File: config.mk
export PLATFORM = ihp-sg13g2
export DESIGN_NAME = r_channel_ctrl
export DESIGN_NICKNAME = d
export VERILOG_FILES = /design/src/rtl/axi_lite_pkg.sv /design/src/rtl/r_timeout_timer.sv /design/src/rtl/r_channel_ctrl.sv
export SDC_FILE = /design/constraint.sdc
export NUM_CORES = 1
export LEC_CHECK = 0
export BUFFER_PORTS_ARGS = -buffer_cell sg13g2_buf_2
export CAP_MARGIN = 20
export CORE_AREA = 24 24 116 119
export CTS_CLUSTER_DIAMETER = 40
export DETAILED_ROUTE_END_ITERATION = 16
export DIE_AREA = 0 0 140 143
export PLACE_DENSITY = 0.78
export SLEW_MARGIN = 10
export SYNTH_ARGS = -nofsm -noshare
export SYNTH_HDL_FRONTEND = slang
export SYNTH_SLANG_ARGS = --single-unit
File: constraint.sdc
create_clock -name clk -period 1.3 [get_ports clk]
set_clock_uncertainty 0.05 [all_clocks]
set_input_delay 0.39 -clock clk [delete_from_list [all_inputs] [get_ports clk]]
set_output_delay 0.39 -clock clk [all_outputs]
set_load 0.02 [all_outputs]
File: src/rtl/axi_lite_pkg.sv
// axi_lite_pkg: response/feedback codes and R-stage state encoding shared by the AXI4-Lite read path.
// Rev 1.0
`default_nettype none

package axi_lite_pkg;

  localparam logic [1:0] OKAY   = 2'b00;
  localparam logic [1:0] EXOKAY = 2'b01;
  localparam logic [1:0] SLVERR = 2'b10;
  localparam logic [1:0] DECERR = 2'b11;

  // Codes returned to the AR stage on its RRESP input
  localparam logic [1:0] FB_DONE   = 2'b00;
  localparam logic [1:0] FB_RETRY  = 2'b01;
  localparam logic [1:0] FB_DECERR = 2'b11;

  typedef enum logic [1:0] {
    R_IDLE     = 2'd0,
    R_WAIT_MEM = 2'd1,
    R_RETRY    = 2'd2,
    R_RESP     = 2'd3
  } r_state_e;

endpackage

`default_nettype wire

File: src/rtl/r_timeout_timer.sv
// r_timeout_timer: WAIT_MEM watchdog; cleared on load, expires on the TIMEOUT_CYCLES-th enabled cycle.
// Rev 1.0
`default_nettype none

module r_timeout_timer #(
  parameter int TIMEOUT_CYCLES = 16
) (
  input  logic clk,
  input  logic resetn,
  input  logic load,
  input  logic en,
  output logic expired
);

  localparam int CW = (TIMEOUT_CYCLES > 1) ? $clog2(TIMEOUT_CYCLES) : 1;
  localparam logic [CW-1:0] LAST = CW'(TIMEOUT_CYCLES - 1);

  logic [CW-1:0] cnt_q;
  logic [CW-1:0] cnt_d;

  assign expired = en && (cnt_q == LAST);

  always_comb begin
    cnt_d = cnt_q;
    if (load) begin
      cnt_d = '0;
    end else if (en && !expired) begin
      cnt_d = cnt_q + CW'(1);
    end
  end

  always_ff @(posedge clk or negedge resetn) begin
    if (!resetn) begin
      cnt_q <= '0;
    end else begin
      cnt_q <= cnt_d;
    end
  end

endmodule

`default_nettype wire

File: src/rtl/r_channel_ctrl.sv
// r_channel_ctrl: AXI4-Lite R stage with decode error, memory-error retry and SLVERR; retry/done feedback to AR.
// Optional WAIT_MEM timeout under macro R_TIMEOUT_EN. Rev 1.0
`default_nettype none

module r_channel_ctrl
  import axi_lite_pkg::*;
#(
  parameter int ADDR_WIDTH     = 5,
  parameter int DATA_WIDTH     = 32,
  parameter int MEM_DEPTH      = 32,
  parameter int RETRY_MAX      = 2,
  parameter int TIMEOUT_CYCLES = 16
) (
  input  logic                  clk,
  input  logic                  resetn,
  input  logic                  REN,
  input  logic [ADDR_WIDTH-1:0] RADDR,
  input  logic                  MEMRVALID,
  input  logic [DATA_WIDTH-1:0] MEMRDATA,
  input  logic                  MEMRERR,
  output logic                  RVALID,
  output logic [DATA_WIDTH-1:0] RDATA,
  output logic [1:0]            RRESP,
  input  logic                  RREADY,
  output logic                  FBVALID,
  output logic [1:0]            FBRESP
);

  localparam int CNT_W = (RETRY_MAX > 0) ? $clog2(RETRY_MAX + 1) : 1;
  localparam logic [CNT_W-1:0] RETRY_LIM = CNT_W'(RETRY_MAX);
  localparam logic [ADDR_WIDTH:0] DEPTH_LIM = (ADDR_WIDTH + 1)'(MEM_DEPTH);

  r_state_e              state_q, state_d;
  logic                  rvalid_q, rvalid_d;
  logic [DATA_WIDTH-1:0] rdata_q, rdata_d;
  logic [1:0]            rresp_q, rresp_d;
  logic                  fbvalid_q, fbvalid_d;
  logic [1:0]            fbresp_q, fbresp_d;
  logic [CNT_W-1:0]      retry_cnt_q, retry_cnt_d;
  logic                  wait_entry;
  logic                  mem_fail;
  logic                  mem_timeout;

`ifdef R_TIMEOUT_EN
  r_timeout_timer #(
    .TIMEOUT_CYCLES(TIMEOUT_CYCLES)
  ) u_timeout_timer (
    .clk    (clk),
    .resetn (resetn),
    .load   (wait_entry),
    .en     (state_q == R_WAIT_MEM),
    .expired(mem_timeout)
  );
`else
  assign mem_timeout = 1'b0;
`endif

  always_comb begin
    state_d     = state_q;
    rvalid_d    = rvalid_q;
    rdata_d     = rdata_q;
    rresp_d     = rresp_q;
    fbvalid_d   = 1'b0;
    fbresp_d    = fbresp_q;
    retry_cnt_d = retry_cnt_q;
    wait_entry  = 1'b0;
    // A real memory response always takes priority over a coincident timeout
    mem_fail    = MEMRVALID ? MEMRERR : mem_timeout;

    case (state_q)
      R_IDLE, R_RETRY: begin
        // REN during the feedback cycle itself is too early for the AR stage
        if (REN && !fbvalid_q) begin
          if ({1'b0, RADDR} >= DEPTH_LIM) begin
            rdata_d  = '0;
            rresp_d  = DECERR;
            rvalid_d = 1'b1;
            state_d  = R_RESP;
          end else begin
            wait_entry = 1'b1;
            state_d    = R_WAIT_MEM;
          end
        end
      end
      R_WAIT_MEM: begin
        if (MEMRVALID && !MEMRERR) begin
          rdata_d  = MEMRDATA;
          rresp_d  = OKAY;
          rvalid_d = 1'b1;
          state_d  = R_RESP;
        end else if (mem_fail) begin
          if (retry_cnt_q < RETRY_LIM) begin
            retry_cnt_d = retry_cnt_q + CNT_W'(1);
            fbvalid_d   = 1'b1;
            fbresp_d    = FB_RETRY;
            state_d     = R_RETRY;
          end else begin
            rdata_d  = '0;
            rresp_d  = SLVERR;
            rvalid_d = 1'b1;
            state_d  = R_RESP;
          end
        end
      end
      R_RESP: begin
        if (RREADY) begin
          rvalid_d    = 1'b0;
          fbvalid_d   = 1'b1;
          fbresp_d    = (rresp_q == DECERR) ? FB_DECERR : FB_DONE;
          retry_cnt_d = '0;
          state_d     = R_IDLE;
        end
      end
      default: state_d = R_IDLE;
    endcase
  end

  always_ff @(posedge clk or negedge resetn) begin
    if (!resetn) begin
      state_q     <= R_IDLE;
      rvalid_q    <= 1'b0;
      rdata_q     <= '0;
      rresp_q     <= OKAY;
      fbvalid_q   <= 1'b0;
      fbresp_q    <= FB_DONE;
      retry_cnt_q <= '0;
    end else begin
      state_q     <= state_d;
      rvalid_q    <= rvalid_d;
      rdata_q     <= rdata_d;
      rresp_q     <= rresp_d;
      fbvalid_q   <= fbvalid_d;
      fbresp_q    <= fbresp_d;
      retry_cnt_q <= retry_cnt_d;
    end
  end

  assign RVALID  = rvalid_q;
  assign RDATA   = rdata_q;
  assign RRESP   = rresp_q;
  assign FBVALID = fbvalid_q;
  assign FBRESP  = fbresp_q;

endmodule

`default_nettype wire
# ---- Word-level counts from Yosys, hierarchy flattened
# Cells that the tools add are included.
dict set report totals {
  regBits 42
  in_bits 43
}
dict set report op_classes {
  magnitude_cmp 1
  eq_ne 12
  addsub 1
  n_mux 33
  reduce_logical 12
}
# operator n
set ops {}
lappend ops {{32-bit two-way mux} 3}
lappend ops {{2-bit two-way mux} 15}
lappend ops {{2-bit != test, second input constant} 6}
lappend ops {{1-bit two-way mux} 10}
lappend ops {{2-bit one-hot mux with 2 select lines} 2}
lappend ops {{2-bit == test, second input constant} 3}
lappend ops {{3-bit != test, second input constant} 2}
lappend ops {{2-bit one-hot mux with 3 select lines} 1}
lappend ops {{3-bit AND reduction} 2}
lappend ops {{5-bit AND reduction} 1}
lappend ops {{1-bit one-hot mux with 2 select lines} 2}
lappend ops {{4-bit AND reduction} 1}
lappend ops {{2-bit nonzero test} 2}
lappend ops {{2-bit by 1-bit adder with 2-bit output, second input constant} 1}
lappend ops {{2-bit by 1-bit == test with 1-bit output, second input constant} 1}
lappend ops {{1-bit logical AND} 2}
lappend ops {{1-bit zero test} 2}
lappend ops {{2-bit zero test} 1}
lappend ops {{2-bit < comparator, second input constant} 1}
lappend ops {{2-bit OR reduction} 1}

# ---- Logic depth before layout (Yosys ltp)
# Gate-level depths: netlist of the first run.
dict set report depth {
  ltp_word 5
  depth_mapped 6
}

# ---- Least setup slack after synthesis of the first run
# OpenSTA, ideal clock, no wires.
dict set report synth_timing {
  path_kind {in2reg}
  start {in MEMRVALID}
  end {reg rdata_q[0] (netlist: RDATA[0])}
  arrival_ps 907
  required_time_ps 1124
  cell_stages 6
  path_slack_ps 217
  path_cell_list {nand3b_1 -> buf_4 -> or2_1 -> buf_8 -> buf_16 -> o21ai_1}
}
dict set report synth_via {
  elab_chain_len 3
}
# element line_no
set synth_lines {}
lappend synth_lines {{start, declared} r_channel_ctrl.sv:18} ;# input logic MEMRVALID,
lappend synth_lines {{1-bit logical AND or 1-bit two-way mux (tied branches)} {r_channel_ctrl.sv:86, r_channel_ctrl.sv:68}}
lappend synth_lines {{2-bit != test (no line) or 2-bit nonzero test (tied branches)} --}
lappend synth_lines {{3-bit AND reduction (no line)} --}
lappend synth_lines {{end signal, assigned} r_channel_ctrl.sv:130} ;# rdata_q <= rdata_d;
lappend synth_lines {{end, declared} r_channel_ctrl.sv:35} ;# logic [DATA_WIDTH-1:0] rdata_q, rdata_d;
# Parallel ways exist; a longest one is shown, timed or not.
# A chain may end at the register's enable or synchronous reset.

# ---- Final worst setup path of the first run
dict set report layout_timing {
  start {reg state_q[0]}
  end {reg rdata_q[20] (netlist: RDATA[20])}
}
dict set report layout_via {
  elab_chain_len 2
}
# element line_no
set layout_lines {}
lappend layout_lines {{start, declared} r_channel_ctrl.sv:33} ;# r_state_e state_q, state_d;
lappend layout_lines {{start signal, assigned} r_channel_ctrl.sv:128} ;# state_q <= state_d;
lappend layout_lines {{2-bit by 1-bit == test with 1-bit output} r_channel_ctrl.sv:70} ;# case (state_q)
lappend layout_lines {{3-bit AND reduction (no line)} --}
# No other way between the ends.

==> results, run 1 <==
- Counting instances in the post-synthesis netlist gives the leading cell types as 72 x sg13g2_o21ai_1, 40 x sg13g2_dfrbpq_1, 36 x sg13g2_inv_1.
- The DRC violation total after the first TritonRoute iteration is 154.
- The highest metal layer with signal wires is Metal4.
- For this design the top-level I/O count stands at 81.
- The category of cells accounting for the largest share of critical-path delay is simple AND/OR/NAND/NOR gates.
- The share of the Yosys chip area taken by registers is 60.0%.
- The data arrival at the endpoint of the critical path is 1.08 ns.
- The worst pin sits at a relative slew slack of 90.5%.
- The via count of the first global-routing pass is 1572.
- The worst hold endpoint is RDATA[8]$_DFFE_PN0P_.
- Each instance of the synthesized netlist takes up on average 17.7 µm².
- Gates resized during post-CTS repair numbered 0.
- The number of different library cells used by synthesis comes to 20.
- Traced cell by cell, the critical path runs through nand3b_1 > or2_1 > buf_2 > o21ai_1.
- The area growth from synthesis to layout is 24.3%.
- Among all flip-flop cells after synthesis, the most frequent one is sg13g2_dfrbpq_1.
- The initial antenna violation count came to 0.
- The share of cells above drive strength 1 is 33.7%.
- Across the run, the number of max-cap violations was 0.
- The antenna diode count is 0.
- The transition time at the pin with the least slew margin is 0.238 ns.
- Setup violations remaining at the end of the flow were counted as 0.
- The core region is 0.00832 mm².
- Together, buffers and inverters on the worst path number 1.
- The H-tree depth is 3.
- The clock period minus worst slack is 1.04 ns.
- The static leakage power is 288 nW.
- Routability-driven placement finished with a final weighted congestion of 0.517.
- The most used standard cell by instance count after synthesis is sg13g2_o21ai_1.
- The flow ran to the end, and the final reports show no timing, DRC or antenna violations.
- The post-detailed-placement cell area is 0.00393 mm².
- The startpoint identified for the worst hold timing path is RDATA[8]$_DFFE_PN0P_.
- The all-layer global routing usage is 5.06%.
- The cell type of the slowest stage on the worst timing path is sg13g2_or2_1.
- Timing analysis after detailed placement gives a worst setup slack of 0.0351 ns.
- The number of cells traversed by the worst hold path is 2.
- The overall via count from detail_route is 1507.
- The kind of critical path is flip-flop to flip-flop.
- Of the post-synthesis cell area, the dominant cell type holds 60.0%.
- Setup repair after global routing left no endpoint under its margin.
- The post-CTS setup buffer count is 0.
- The clock transition at the register clock pins on the worst setup and hold paths after CTS is 0.04 ns.
- For the worst setup path, the data required time is 1.34 ns.
- The first global-routing pass estimated 10700 µm of wire.
- The final-report hold violation count is 0.
- The worst setup path is captured at a flip-flop.
- Counting along the longest clock path gives a buffer depth of 2.
- The total of warnings raised by yosys is 1.
- In this design, the stage delay of the slowest critical-path cell is 0.25 ns.
- Once the floorplan was initialized, standard cells occupied 39.3% of the core.
- TritonCTS built the clock tree.
- The classification of the worst-slack hold path is flip-flop to flip-flop.
- The CTS buffer count is 9.
- The die covers 0.0200 mm².
- The total routed wire length on the Metal2 layer is 3870 µm.
- The wire length after detailed routing is 7170 µm.
- The worst-case IR drop observed on VDD is 8050 µV.
- The total congestion overflow after global routing is 0.
- Once detail routing completed, the nets flagged for antenna violations numbered 0.
- The number of pins with negative max-slew slack in the final report was 0.
- The post-route DRC violation count is 0.
- Adding up every negative setup slack in the final design gives 0 ns.
- Based on the critical path, the design can be clocked at up to 0.959 GHz.
- The cell type with the highest aggregate area in the netlist is sg13g2_dfrbpq_1.
- The largest net degree at the start of global routing is 9.
- Wire segments on Metal3 add up to 3220 µm in the final route.
- The worst register-to-register path has a depth of 4.
- The pre-antenna-repair detailed-routing pass consisted of 4 iterations.
- The clock sink count is 40.
- The floorplan die width is 140 µm.
- The final instance area is 0.00406 mm².
- The routed length on Metal4 is 84 µm.
- After clock tree synthesis, the flow added hold-fix buffers numbering 0.
- The clock latency on the worst-skew pair is 0.22 ns.
- Counting flops and latches in the post-synthesis netlist gives 40.
- Dividing the detail-routed wire length by the instance count gives 25.7 µm.
- The post-layout net count is 324.
- After detailed routing, the number of vias per cell comes to 5.40.
- The detailed placement HPWL is 5870 µm.
- The end of the worst register-to-register path is RDATA[20]$_DFFE_PN0P_.
- In this run the vertical extent of the chip is 143 µm.
- The worst reg2reg path startpoint is state_q[0]$_DFFE_PN0P_.
- Along the worst path, the maximum fanout reaches 8.
- The combined area of all synthesized cells is 0.00327 mm².
- The initialized floorplan defines 24 standard-cell rows.
- After layout, the worst path uses 80.2% of the clock period.
- The number of cells produced by synthesis is 185.
- The cell sitting at the root of the clock tree is a sg13g2_buf_4.
- STA classifies the critical path startpoint as a flip-flop.
- In this run the register-to-register setup slack is 0.26 ns.
- The number of buffer cells added on primary ports is 73.
- Power spread over the standard cell area amounts to 1150 mW/mm².
- In the post-synthesis netlist, the biggest area contributors are sg13g2_dfrbpq_1 60%, sg13g2_o21ai_1 20%, sg13g2_inv_1 6.0%, sg13g2_buf_16 4.2%, sg13g2_buf_1 1.8%.
- The max-fanout violation count is 0.
- Across all setup checks in the final design, the least slack found is 0.257 ns.
- The number of tap cells added at floorplan is 0.
-- per-layer routing --
metal / up-vias / global-route usage (%)
Metal3: 27 / 7.92
Metal2: 658 / 13.0
Metal5: - / 0
Metal4: 0 / 0
Metal1: 822 / -
-- final cells by class --
class	count	area, µm²
Fill cell	510	4260
Tie cell	2	14.5
Inverter	36	196
Multi-Input combinational cell	94	862
Timing Repair Buffer	98	896
Clock buffer	9	131
Sequential cell	40	1960
-- registers in the layout (all words and copies together), names as in the netlist --
name / flops
RRESP: 1
state_q: 2
RVALID: 1
FBRESP: 1
retry_cnt_q: 2
FBVALID: 1
RDATA: 32
-- worst reg2reg max path: stages (launching register included) --
cell and delay (ns):
sg13g2_dfrbpq_1 0.23, sg13g2_nand3b_1 0.12, sg13g2_or2_1 0.25, sg13g2_buf_2 0.17, sg13g2_o21ai_1 0.10
-- report_power, final --
group	total [mW]	switching (mW)	internal (mW)
Sequential	2.72	0.205	2.51
Combinational	1.43	0.876	0.551
Clock	0.509	0.255	0.253
Total	4.65	1.34	3.32
-- how the worst max path moves through the flow --
stage                           startpoint               endpoint  slack (ns)  cells after the start
floorplan                        MEMRVALID   RDATA[0]$_DFFE_PN0P_        0.22                      6
detailed placement               MEMRVALID  RDATA[31]$_DFFE_PN0P_        0.04                      5
global route        state_q[0]$_DFFE_PN0P_  RDATA[20]$_DFFE_PN0P_        0.14                      5
global placement                 MEMRVALID   RDATA[1]$_DFFE_PN0P_        0.06                      5
CTS                 state_q[0]$_DFFE_PN0P_  RDATA[20]$_DFFE_PN0P_        0.26                      5
finish              state_q[0]$_DFFE_PN0P_  RDATA[20]$_DFFE_PN0P_        0.26                      4
-- stage by stage --
step	hold slack, ns	instances	util (%)	power [mW]
6_report	0.243	279	48.8	4.65
2_1_floorplan	0.236	186	-	3.55
5_1_grt	0.263	279	48.8	4.93
4_1_cts	0.245	279	48.8	4.71
3_3_place_gp	0.229	270	47.2	4.15
3_5_place_dp	0.234	270	47.2	4.20
-- kinds of logic (layout without fill, tap and decap cells) --
kind of cell | after synthesis | after routing | synth area share (%)
compound gates | 73 | 73 | 20.3
simple gates | 21 | 21 | 6.06
flops | 40 | 40 | 60.0
buf+inv | 50 | 143 | 13.4
other cells | 1 | 2 | 0.222
-- cells in the final DEF, fill, tap and decap left out, types with 2 or more instances in the layout --
cell type,instances
sg13g2_and2_1,2
sg13g2_buf_1,13
sg13g2_buf_2,81
sg13g2_buf_4,12
sg13g2_dfrbpq_1,40
sg13g2_inv_1,36
sg13g2_nand2_1,4
sg13g2_nand3_1,2
sg13g2_nand3b_1,2
sg13g2_nor2b_1,5
sg13g2_nor3_1,2
sg13g2_o21ai_1,72
sg13g2_tielo,2
(Power assumes the default switching activity.)
==> run 2, diff against run 1 <==
ABC_AREA = 1   (was not set)
CORE_AREA = 24 24 117 120   (was 24 24 116 119)
DIE_AREA = 0 0 141 144   (was 0 0 140 143)
clock period = 1 ns   (was 1.3 ns; I/O delays follow)
==> run 2 against run 1 <==
Effect of this change: sequential power rose by 29%; combinational power increased by 63%; register-to-register slack got worse by 0.25 ns; critical path type unchanged; largest power group unchanged; highest routed layer unchanged.
==> results, run 2 <==
- The share of cells above drive strength 1 came to 63.1% (was 33.7%).
- The cell type of the slowest stage on the worst timing path is sg13g2_dfrbpq_2 (was sg13g2_or2_1).
- The clock transition at the register clock pins on the worst setup and hold paths after CTS is 0.04 ns (about the same).
- The clock latency on the worst-skew pair is 0.23 ns (was 0.22 ns).
- The number of top-level pins is 81 (unchanged).
- The kind of end point of the critical path was a flip-flop (unchanged).
- The full die area is 0.0203 mm² (was 0.0200 mm²).
- The distinct cell type count of the synthesized netlist is 17 (was 20).
- The total of warnings raised by yosys is 1 (unchanged).
- The clock sink count came to 40 (unchanged).
- The data arrival at the endpoint of the critical path is 1.05 ns (was 1.08 ns).
- The number of placed instances with taps included is 289 (was 270).
- The DRC violation total after the first TritonRoute iteration is 81 (was 154).
- The TritonCTS clock tree was built (unchanged).
- The total routed wire length on the Metal2 layer is 4120 µm (was 3870 µm).
- The maximum buffer depth of the clock tree is 2 (unchanged).
- The post-route setup TNS is 0 ns (unchanged).
- The required time of the critical path is 1.07 ns (was 1.34 ns).
- The number of vias per cell is 4.91 (was 5.40).
- The H-tree depth is 3 (unchanged).
- The total congestion overflow after global routing is 0 (unchanged).
- The static leakage power is 271 nW (was 288 nW).
- The post-synthesis to final-layout area growth came to 38.4% (was 24.3%).
- The die extent in y is 144 µm (was 143 µm).
- Run status: completed (unchanged).
- The register bit total from synthesis is 40 (unchanged).
- The headroom to the max-slew limit is 91.4% (was 90.5%).
- The antenna diode count came to 0 (unchanged).
- The highest attainable clock frequency is 1.01 GHz (was 0.959 GHz).
- The number of buffer cells added on primary ports is 73 (unchanged).
- The wire length per cell after detailed routing is 24.7 µm (was 25.7 µm).
- The CTS buffer count is 9 (unchanged).
- The kind of critical path is flip-flop to flip-flop (unchanged).
- The detailed placement HPWL is 5990 µm (was 5870 µm).
- The combined buffer and inverter count along the critical path is 3 (was 1).
- The count of nets left with antenna violations after detail routing is 0 (unchanged).
- The hold buffer count at cts came to 0 (unchanged).
- The startpoint kind of the worst setup timing path is a flip-flop (unchanged).
- The share of Yosys cell area claimed by the top area cell type is 58.3% (was 60.0%).
- The post-route DRC violation count is 0 (unchanged).
- Commonest cells after routing, fill and taps aside: 84 x sg13g2_nand2_2, 78 x sg13g2_buf_2, 39 x sg13g2_dfrbpq_1 (was 81 x sg13g2_buf_2, 72 x sg13g2_o21ai_1, 40 x sg13g2_dfrbpq_1).
- The power per standard cell area is 1400 mW/mm² (was 1150 mW/mm²).
- The via count of the first global-routing pass came to 1576 (was 1572).
- The largest net degree at the start of global routing is 9 (unchanged).
- The setup slack of the worst register-to-register path is 0.01 ns (was 0.26 ns).
- The all-layer global routing usage was 4.97% (was 5.06%).
- The routability-driven placement congestion ratio is 0.542 (was 0.517).
- The cell type with the highest aggregate area in the netlist is sg13g2_dfrbpq_1 (unchanged).
- The leading register cell type out of synthesis is sg13g2_dfrbpq_1 (unchanged).
- The global-route wire length before repair was 10600 µm (was 10700 µm).
- The most used standard cell by instance count after synthesis was sg13g2_nand2_2 (was sg13g2_o21ai_1).
- The flip-flop count of the largest register, all copies and words added is 32 (unchanged).
- The number of cells produced by synthesis is 192 (was 185).
- The post-synthesis sequential area ratio is 58.3% (was 60.0%).
- Most used standard cells in the synthesized netlist: 58 x sg13g2_nand2_2, 56 x sg13g2_nand2_1, 40 x sg13g2_dfrbpq_1 (was 72 x sg13g2_o21ai_1, 40 x sg13g2_dfrbpq_1, 36 x sg13g2_inv_1).
- The clock period minus worst slack is 0.989 ns (was 1.04 ns).
- The category of cells accounting for the largest share of critical-path delay is simple AND/OR/NAND/NOR gates (unchanged).
- The total power of the final layout is 6.53 mW (was 4.65 mW).
- The most common library cell in the layout ignoring fill and taps is sg13g2_nand2_2 (was sg13g2_buf_2).
- The transition time at the pin with the least slew margin was 0.217 ns (was 0.238 ns).
- The number of setup violations in the final report is 0 (unchanged).
- The number of placement rows is 24 (unchanged).
- The floorplan die width is 141 µm (was 140 µm).
- The classification of the worst-slack hold path is primary input to flip-flop (was flip-flop to flip-flop).
- The final-report hold violation count is 0 (unchanged).
- The mean post-synth cell area came to 17.5 µm² (was 17.7 µm²).
- The initial antenna violation count is 0 (unchanged).
- The final hold slack is 0.180 ns (was 0.243 ns).
- The overall via count from detail_route is 1477 (was 1507).
- The root cell of the clock tree is sg13g2_buf_4 (unchanged).
- The number of pins with negative max-slew slack in the final report was 0 (unchanged).
- The routed length on Metal4 is 57 µm (was 84 µm).
- The combined area of all synthesized cells is 0.00336 mm² (was 0.00327 mm²).
- The non-filler instance count after layout is 301 (was 279).
- Setup repair after global routing missed its margin: yes (was no).
- The share of the core filled with cells in the final layout is 55.4% (was 48.8%).
- The critical-path maximum fanout came to 6 (was 8).
- The delay of the slowest critical-path stage is 0.20 ns (was 0.25 ns).
- The detailed-routing iteration count for the pre-antenna-repair pass came to 4 (unchanged).
- The post-layout net count is 346 (was 324).
- The number of tap cells added at floorplan came to 0 (unchanged).
- By instance count, the cell type seen most on the critical path is sg13g2_nand2_1.
- The max-fanout violation count is 0 (unchanged).
- The area inside the core boundary is 0.00840 mm² (was 0.00832 mm²).
- The final worst-path cycle share is 98.9% (was 80.2%).
- The wire length on Metal3 is 3250 µm (was 3220 µm).
- The initial cell density of the core is 40.0% (was 39.3%).
- Cell breakdown of the critical path: inv_4 > nand3_1 > nand2b_2 > buf_8 > buf_4 > nand2_1 > nand2_1 (was nand3b_1 > or2_1 > buf_2 > o21ai_1).
- The largest voltage drop on the vdd net is 13300 µV (was 8050 µV).
- The wire length after detailed routing is 7430 µm (was 7170 µm).
- The max capacitance violation total is 0 (unchanged).
- Largest cells by area after synthesis: sg13g2_dfrbpq_1 58%, sg13g2_nand2_2 19%, sg13g2_nand2_1 12%, sg13g2_nand3_1 2.2%, sg13g2_buf_8 2.1% (was sg13g2_dfrbpq_1 60%, sg13g2_o21ai_1 20%, sg13g2_inv_1 6.0%, sg13g2_buf_16 4.2%, sg13g2_buf_1 1.8%).
## run 2: cell types whose count changed after synthesis, sizes merged, moves of 4 or more
| cell | previous run | this run |
|---|---|---|
| buf | 14 | 9 |
| nand2 | 4 | 114 |
| nor2b | 5 | 1 |
| nor2 | 0 | 6 |
| inv | 36 | 9 |
| o21ai | 72 | 1 |
| nand3 | 2 | 8 |
## run 2: repair_timing
action / 4_1_cts / 5_1_grt
setup buffers: 0 / 3
endpoints found under the setup margin: 0 / 33
gates resized for setup: 0 / 37
## run 2: final timing paths
kind                                         from                    end  depth (start not counted)
setup reg to reg           state_q[1]$_DFFE_PN0P_   RDATA[4]$_DFFE_PN0P_                          7
hold / removal                       MEMRDATA[27]  RDATA[27]$_DFFE_PN0P_                          3
min in group asynchronous                  resetn  RDATA[30]$_DFFE_PN0P_                          1
setup / recovery           state_q[1]$_DFFE_PN0P_   RDATA[4]$_DFFE_PN0P_                          7
max in group asynchronous                  resetn  RDATA[21]$_DFFE_PN0P_                          3
hold reg to reg             RDATA[21]$_DFFE_PN0P_  RDATA[21]$_DFFE_PN0P_                          2
## run 2: tightest hold or removal path: stages
cell and delay [ns]:
sg13g2_buf_2 0.06, sg13g2_nand2_2 0.03, sg13g2_nand2_2 0.04
## run 2: cell type report
class                   instances  area (µm²)
fillers                       468        3750
flip-flops and latches         40        1960
multi-input cells             133        1310
repair buffers                108        1180
clock buffers                   9         131
inverters                       9        54.4
tie cells                       2        14.5
## run 2: power breakdown
part / switching, mW / internal, mW
sequential: 0.295 / 3.23
combinational: 1.27 / 1.05
clock: 0.352 / 0.329
total: 1.92 / 4.61
## run 2: kinds of logic after synthesis
group,share of synthesized area (%)
AO/OA/AOI/OAI,0.809
buffers and inverters,5.72
flip-flops,58.3
other,0.216
AND/OR/NAND/NOR,35.0
## run 2: per-stage QoR
| stage | setup WS (ns) | instance area [µm²] |
|---|---|---|
| floorplan | 0.0143 | 3370 |
| global placement | -0.106 | 4290 |
| detailed placement | -0.129 | 4290 |
| CTS | 0.00527 | 4420 |
| global route | -0.0341 | 4650 |
| finish | 0.0113 | 4650 |
## run 2: per-layer routing
metal | up-vias | GRT usage [%] | share of wire (%)
Metal1 | 834 | - | -
Metal2 | 632 | 12.4 | 55
Metal3 | 11 | 7.95 | 44
Metal4 | 0 | 0 | 0.77
Metal5 | - | 0 | 0
==> run 3, diff against run 2 <==
CORE_AREA = 24 24 124 127   (was 24 24 117 120)
DIE_AREA = 0 0 148 151   (was 0 0 141 144)
GPL_ROUTABILITY_DRIVEN = 0   (was not set)
PLACE_DENSITY = 0.7   (was 0.78)
==> run 3 against run 2 <==
Effect of this change: first-iteration DRC count is 38% lower; combinational power is 3% lower; sequential share of layout area is 0.18 points higher; register-to-register slack better by 0.03 ns; clock power hardly changed; hold slack worse by 0.0030 ns; total power is 2.0% lower; wire length is 2.2% lower.
==> results, run 3 (synthesis gave the netlist of run 2 again) <==
- The initial antenna violation count came to 0 (unchanged).
- The clock period minus worst slack is 0.960 ns (was 0.989 ns).
- The overall via count from detail_route is 1455 (was 1477).
- Cell breakdown of the critical path: inv_4 > nand3_1 > nand2b_1 > buf_8 > buf_4 > nand2_1 > nand2_2 (was inv_4 > nand3_1 > nand2b_2 > buf_8 > buf_4 > nand2_1 > nand2_1).
- The number of placement rows is 26 (was 24).
- The headroom to the max-slew limit is 90.8% (was 91.4%).
- The transition time at the pin with the least slew margin is 0.230 ns (was 0.217 ns).
- The area inside the core boundary came to 0.00981 mm² (was 0.00840 mm²).
- Run status: completed (unchanged).
- The non-filler instance count after layout is 305 (was 301).
- The area taken by multi-input logic gates is 0.00122 mm² (was 0.00131 mm²).
- The largest net degree at the start of global routing is 9 (unchanged).
- The share of the core filled with cells in the final layout is 47.2% (was 55.4%).
- The full die area is 0.0223 mm² (was 0.0203 mm²).
- The all-layer global routing usage is 4.54% (was 4.97%).
- The max-fanout violation count is 0 (unchanged).
- The final instance area is 0.00463 mm² (was 0.00465 mm²).
- The clock transition at the register clock pins on the worst setup and hold paths after CTS is 0.04 ns (about the same).
- The data arrival at the endpoint of the critical path is 1.02 ns (was 1.05 ns).
- The die extent in y is 151 µm (was 144 µm).
- The largest voltage drop on the vdd net is 15300 µV (was 13300 µV).
- The post-layout net count came to 350 (was 346).
- The CTS buffer count came to 9 (unchanged).
- The via count of the first global-routing pass is 1596 (was 1576).
- The kind of end point of the critical path is a flip-flop (unchanged).
- The post-synthesis to final-layout area growth is 37.8% (was 38.4%).
- The kind of critical path is flip-flop to flip-flop (unchanged).
- The final worst-path cycle share is 96.0% (was 98.9%).
- The detailed placement HPWL came to 5970 µm (was 5990 µm).
- The max capacitance violation total was 0 (unchanged).
- The count of nets left with antenna violations after detail routing is 0 (unchanged).
- Setup repair after global routing missed its margin: yes (unchanged).
- The startpoint kind of the worst setup timing path was a flip-flop (unchanged).
- The most common library cell in the layout ignoring fill and taps is sg13g2_buf_2 (was sg13g2_nand2_2).
- The number of top-level pins is 81 (unchanged).
- The initial cell density of the core is 34.3% (was 40.0%).
- The number of tap cells added at floorplan is 0 (unchanged).
- Commonest cells after routing, fill and taps aside: 75 x sg13g2_buf_2, 64 x sg13g2_nand2_2, 50 x sg13g2_nand2_1 (was 84 x sg13g2_nand2_2, 78 x sg13g2_buf_2, 39 x sg13g2_dfrbpq_1).
- The number of fillers in the final layout is 592 (was 468).
- The delay of the slowest critical-path stage is 0.20 ns (about the same).
- The area occupied by registers came to 0.00196 mm² (unchanged).
- The wire length after detailed routing is 7270 µm (was 7430 µm).
- The TritonCTS clock tree was built (unchanged).
- The antenna diode count was 0 (unchanged).
- The DRC violation total after the first TritonRoute iteration came to 50 (was 81).
- The final-report hold violation count is 0 (unchanged).
- The total congestion overflow after global routing is 0 (unchanged).
- The critical-path maximum fanout is 7 (was 6).
- The post-route DRC violation count is 0 (unchanged).
- The wire length per cell after detailed routing is 23.8 µm (was 24.7 µm).
- The power per standard cell area is 1380 mW/mm² (was 1400 mW/mm²).
- The static leakage power is 357 nW (was 271 nW).
- The number of buffer cells added on primary ports came to 73 (unchanged).
- The global-route wire length before repair is 10700 µm (was 10600 µm).
- The number of pins with negative max-slew slack in the final report was 0 (unchanged).
- The highest attainable clock frequency is 1.04 GHz (was 1.01 GHz).
- The required time of the critical path is 1.07 ns (about the same).
- The number of vias per cell is 4.77 (was 4.91).
- The share of cells above drive strength 1 is 54.1% (was 63.1%).
- The cell type of the slowest stage on the worst timing path is sg13g2_dfrbpq_2 (unchanged).
- The root cell of the clock tree is sg13g2_buf_4 (unchanged).
- The floorplan die width came to 148 µm (was 141 µm).
- The H-tree depth is 3 (unchanged).
- The clock latency on the worst-skew pair is 0.23 ns (about the same).
- The post-detailed-placement cell area was 0.00431 mm² (was 0.00429 mm²).
- The number of placed instances with taps included is 292 (was 289).
- The detailed-routing iteration count for the pre-antenna-repair pass is 3 (was 4).
- The number of setup violations in the final report is 0 (unchanged).
- The maximum buffer depth of the clock tree is 2 (unchanged).
- The clock sink count came to 40 (unchanged).
- The classification of the worst-slack hold path is primary input to flip-flop (unchanged).
- The flip-flop count of the largest register, all copies and words added is 32 (unchanged).
run 3: layout make-up:
class                           instances  share of cell area, %
Tie cell                                2                  0.313
Timing Repair Buffer                  112                   26.9
Clock buffer                            9                   2.82
Multi-Input combinational cell        133                   26.4
Sequential cell                        40                   42.3
Inverter                                9                   1.18
run 3: timing repair:
item	in CTS	in global routing
resized for setup	0	18
hold buffers	0	0
setup buffers	0	4
hold endpoints to repair	0	0
setup endpoints to repair	0	36
run 3: worst max-delay path: cells and delay by family, from the launching register on:
kind / cells / cell delay (ns)
and+or+nand+nor: 4 / 0.37
buffers and inverters: 3 / 0.23
DFF: 1 / 0.20
run 3: path summary, 6_finish.rpt:
path | slack (ns) | cells past startpoint | endpoint | start
setup / recovery | 0.04 | 7 | RDATA[1]$_DFFE_PN0P_ | state_q[1]$_DFFE_PN0P_
hold / removal | 0.18 | 3 | RDATA[18]$_DFFE_PN0P_ | MEMRDATA[18]
setup reg to reg | 0.04 | 7 | RDATA[1]$_DFFE_PN0P_ | state_q[1]$_DFFE_PN0P_
hold reg to reg | 0.24 | 2 | RDATA[17]$_DFFE_PN0P_ | RDATA[17]$_DFFE_PN0P_
max in group asynchronous | 0.35 | 2 | state_q[0]$_DFFE_PN0P_ | resetn
min in group asynchronous | 0.25 | 1 | retry_cnt_q[0]$_DFFE_PN0P_ | resetn
run 3: power breakdown:
group	internal, mW	total, mW	switching [mW]
logic	1.02	2.25	1.23
clock network	0.330	0.683	0.353
registers	3.23	3.47	0.244
total	4.58	6.40	1.82
run 3: metrics by stage:
stage / total power, mW / hold slack, ns / setup slack (ns) / TNS [ns]
6_report: 6.40 / 0.178 / 0.0404 / 0
3_5_place_dp: 5.63 / 0.231 / -0.114 / -3.38
3_3_place_gp: 5.58 / 0.226 / -0.114 / -3.02
5_1_grt: 6.81 / 0.152 / -0.0269 / -0.219
2_1_floorplan: 4.66 / 0.227 / 0.0143 / 0
4_1_cts: 6.32 / 0.170 / 0.0113 / 0
run 3: routing by layer:
metal   vias up  part of all wire (%)  routed length [µm]  global-route usage (%)
Metal4        0                     0                   0                       0
Metal5        -                     0                   0                       0
Metal1      840                     -                   -                       -
Metal2      615                    53                3870                    11.1
Metal3        0                    47                3390                    7.54
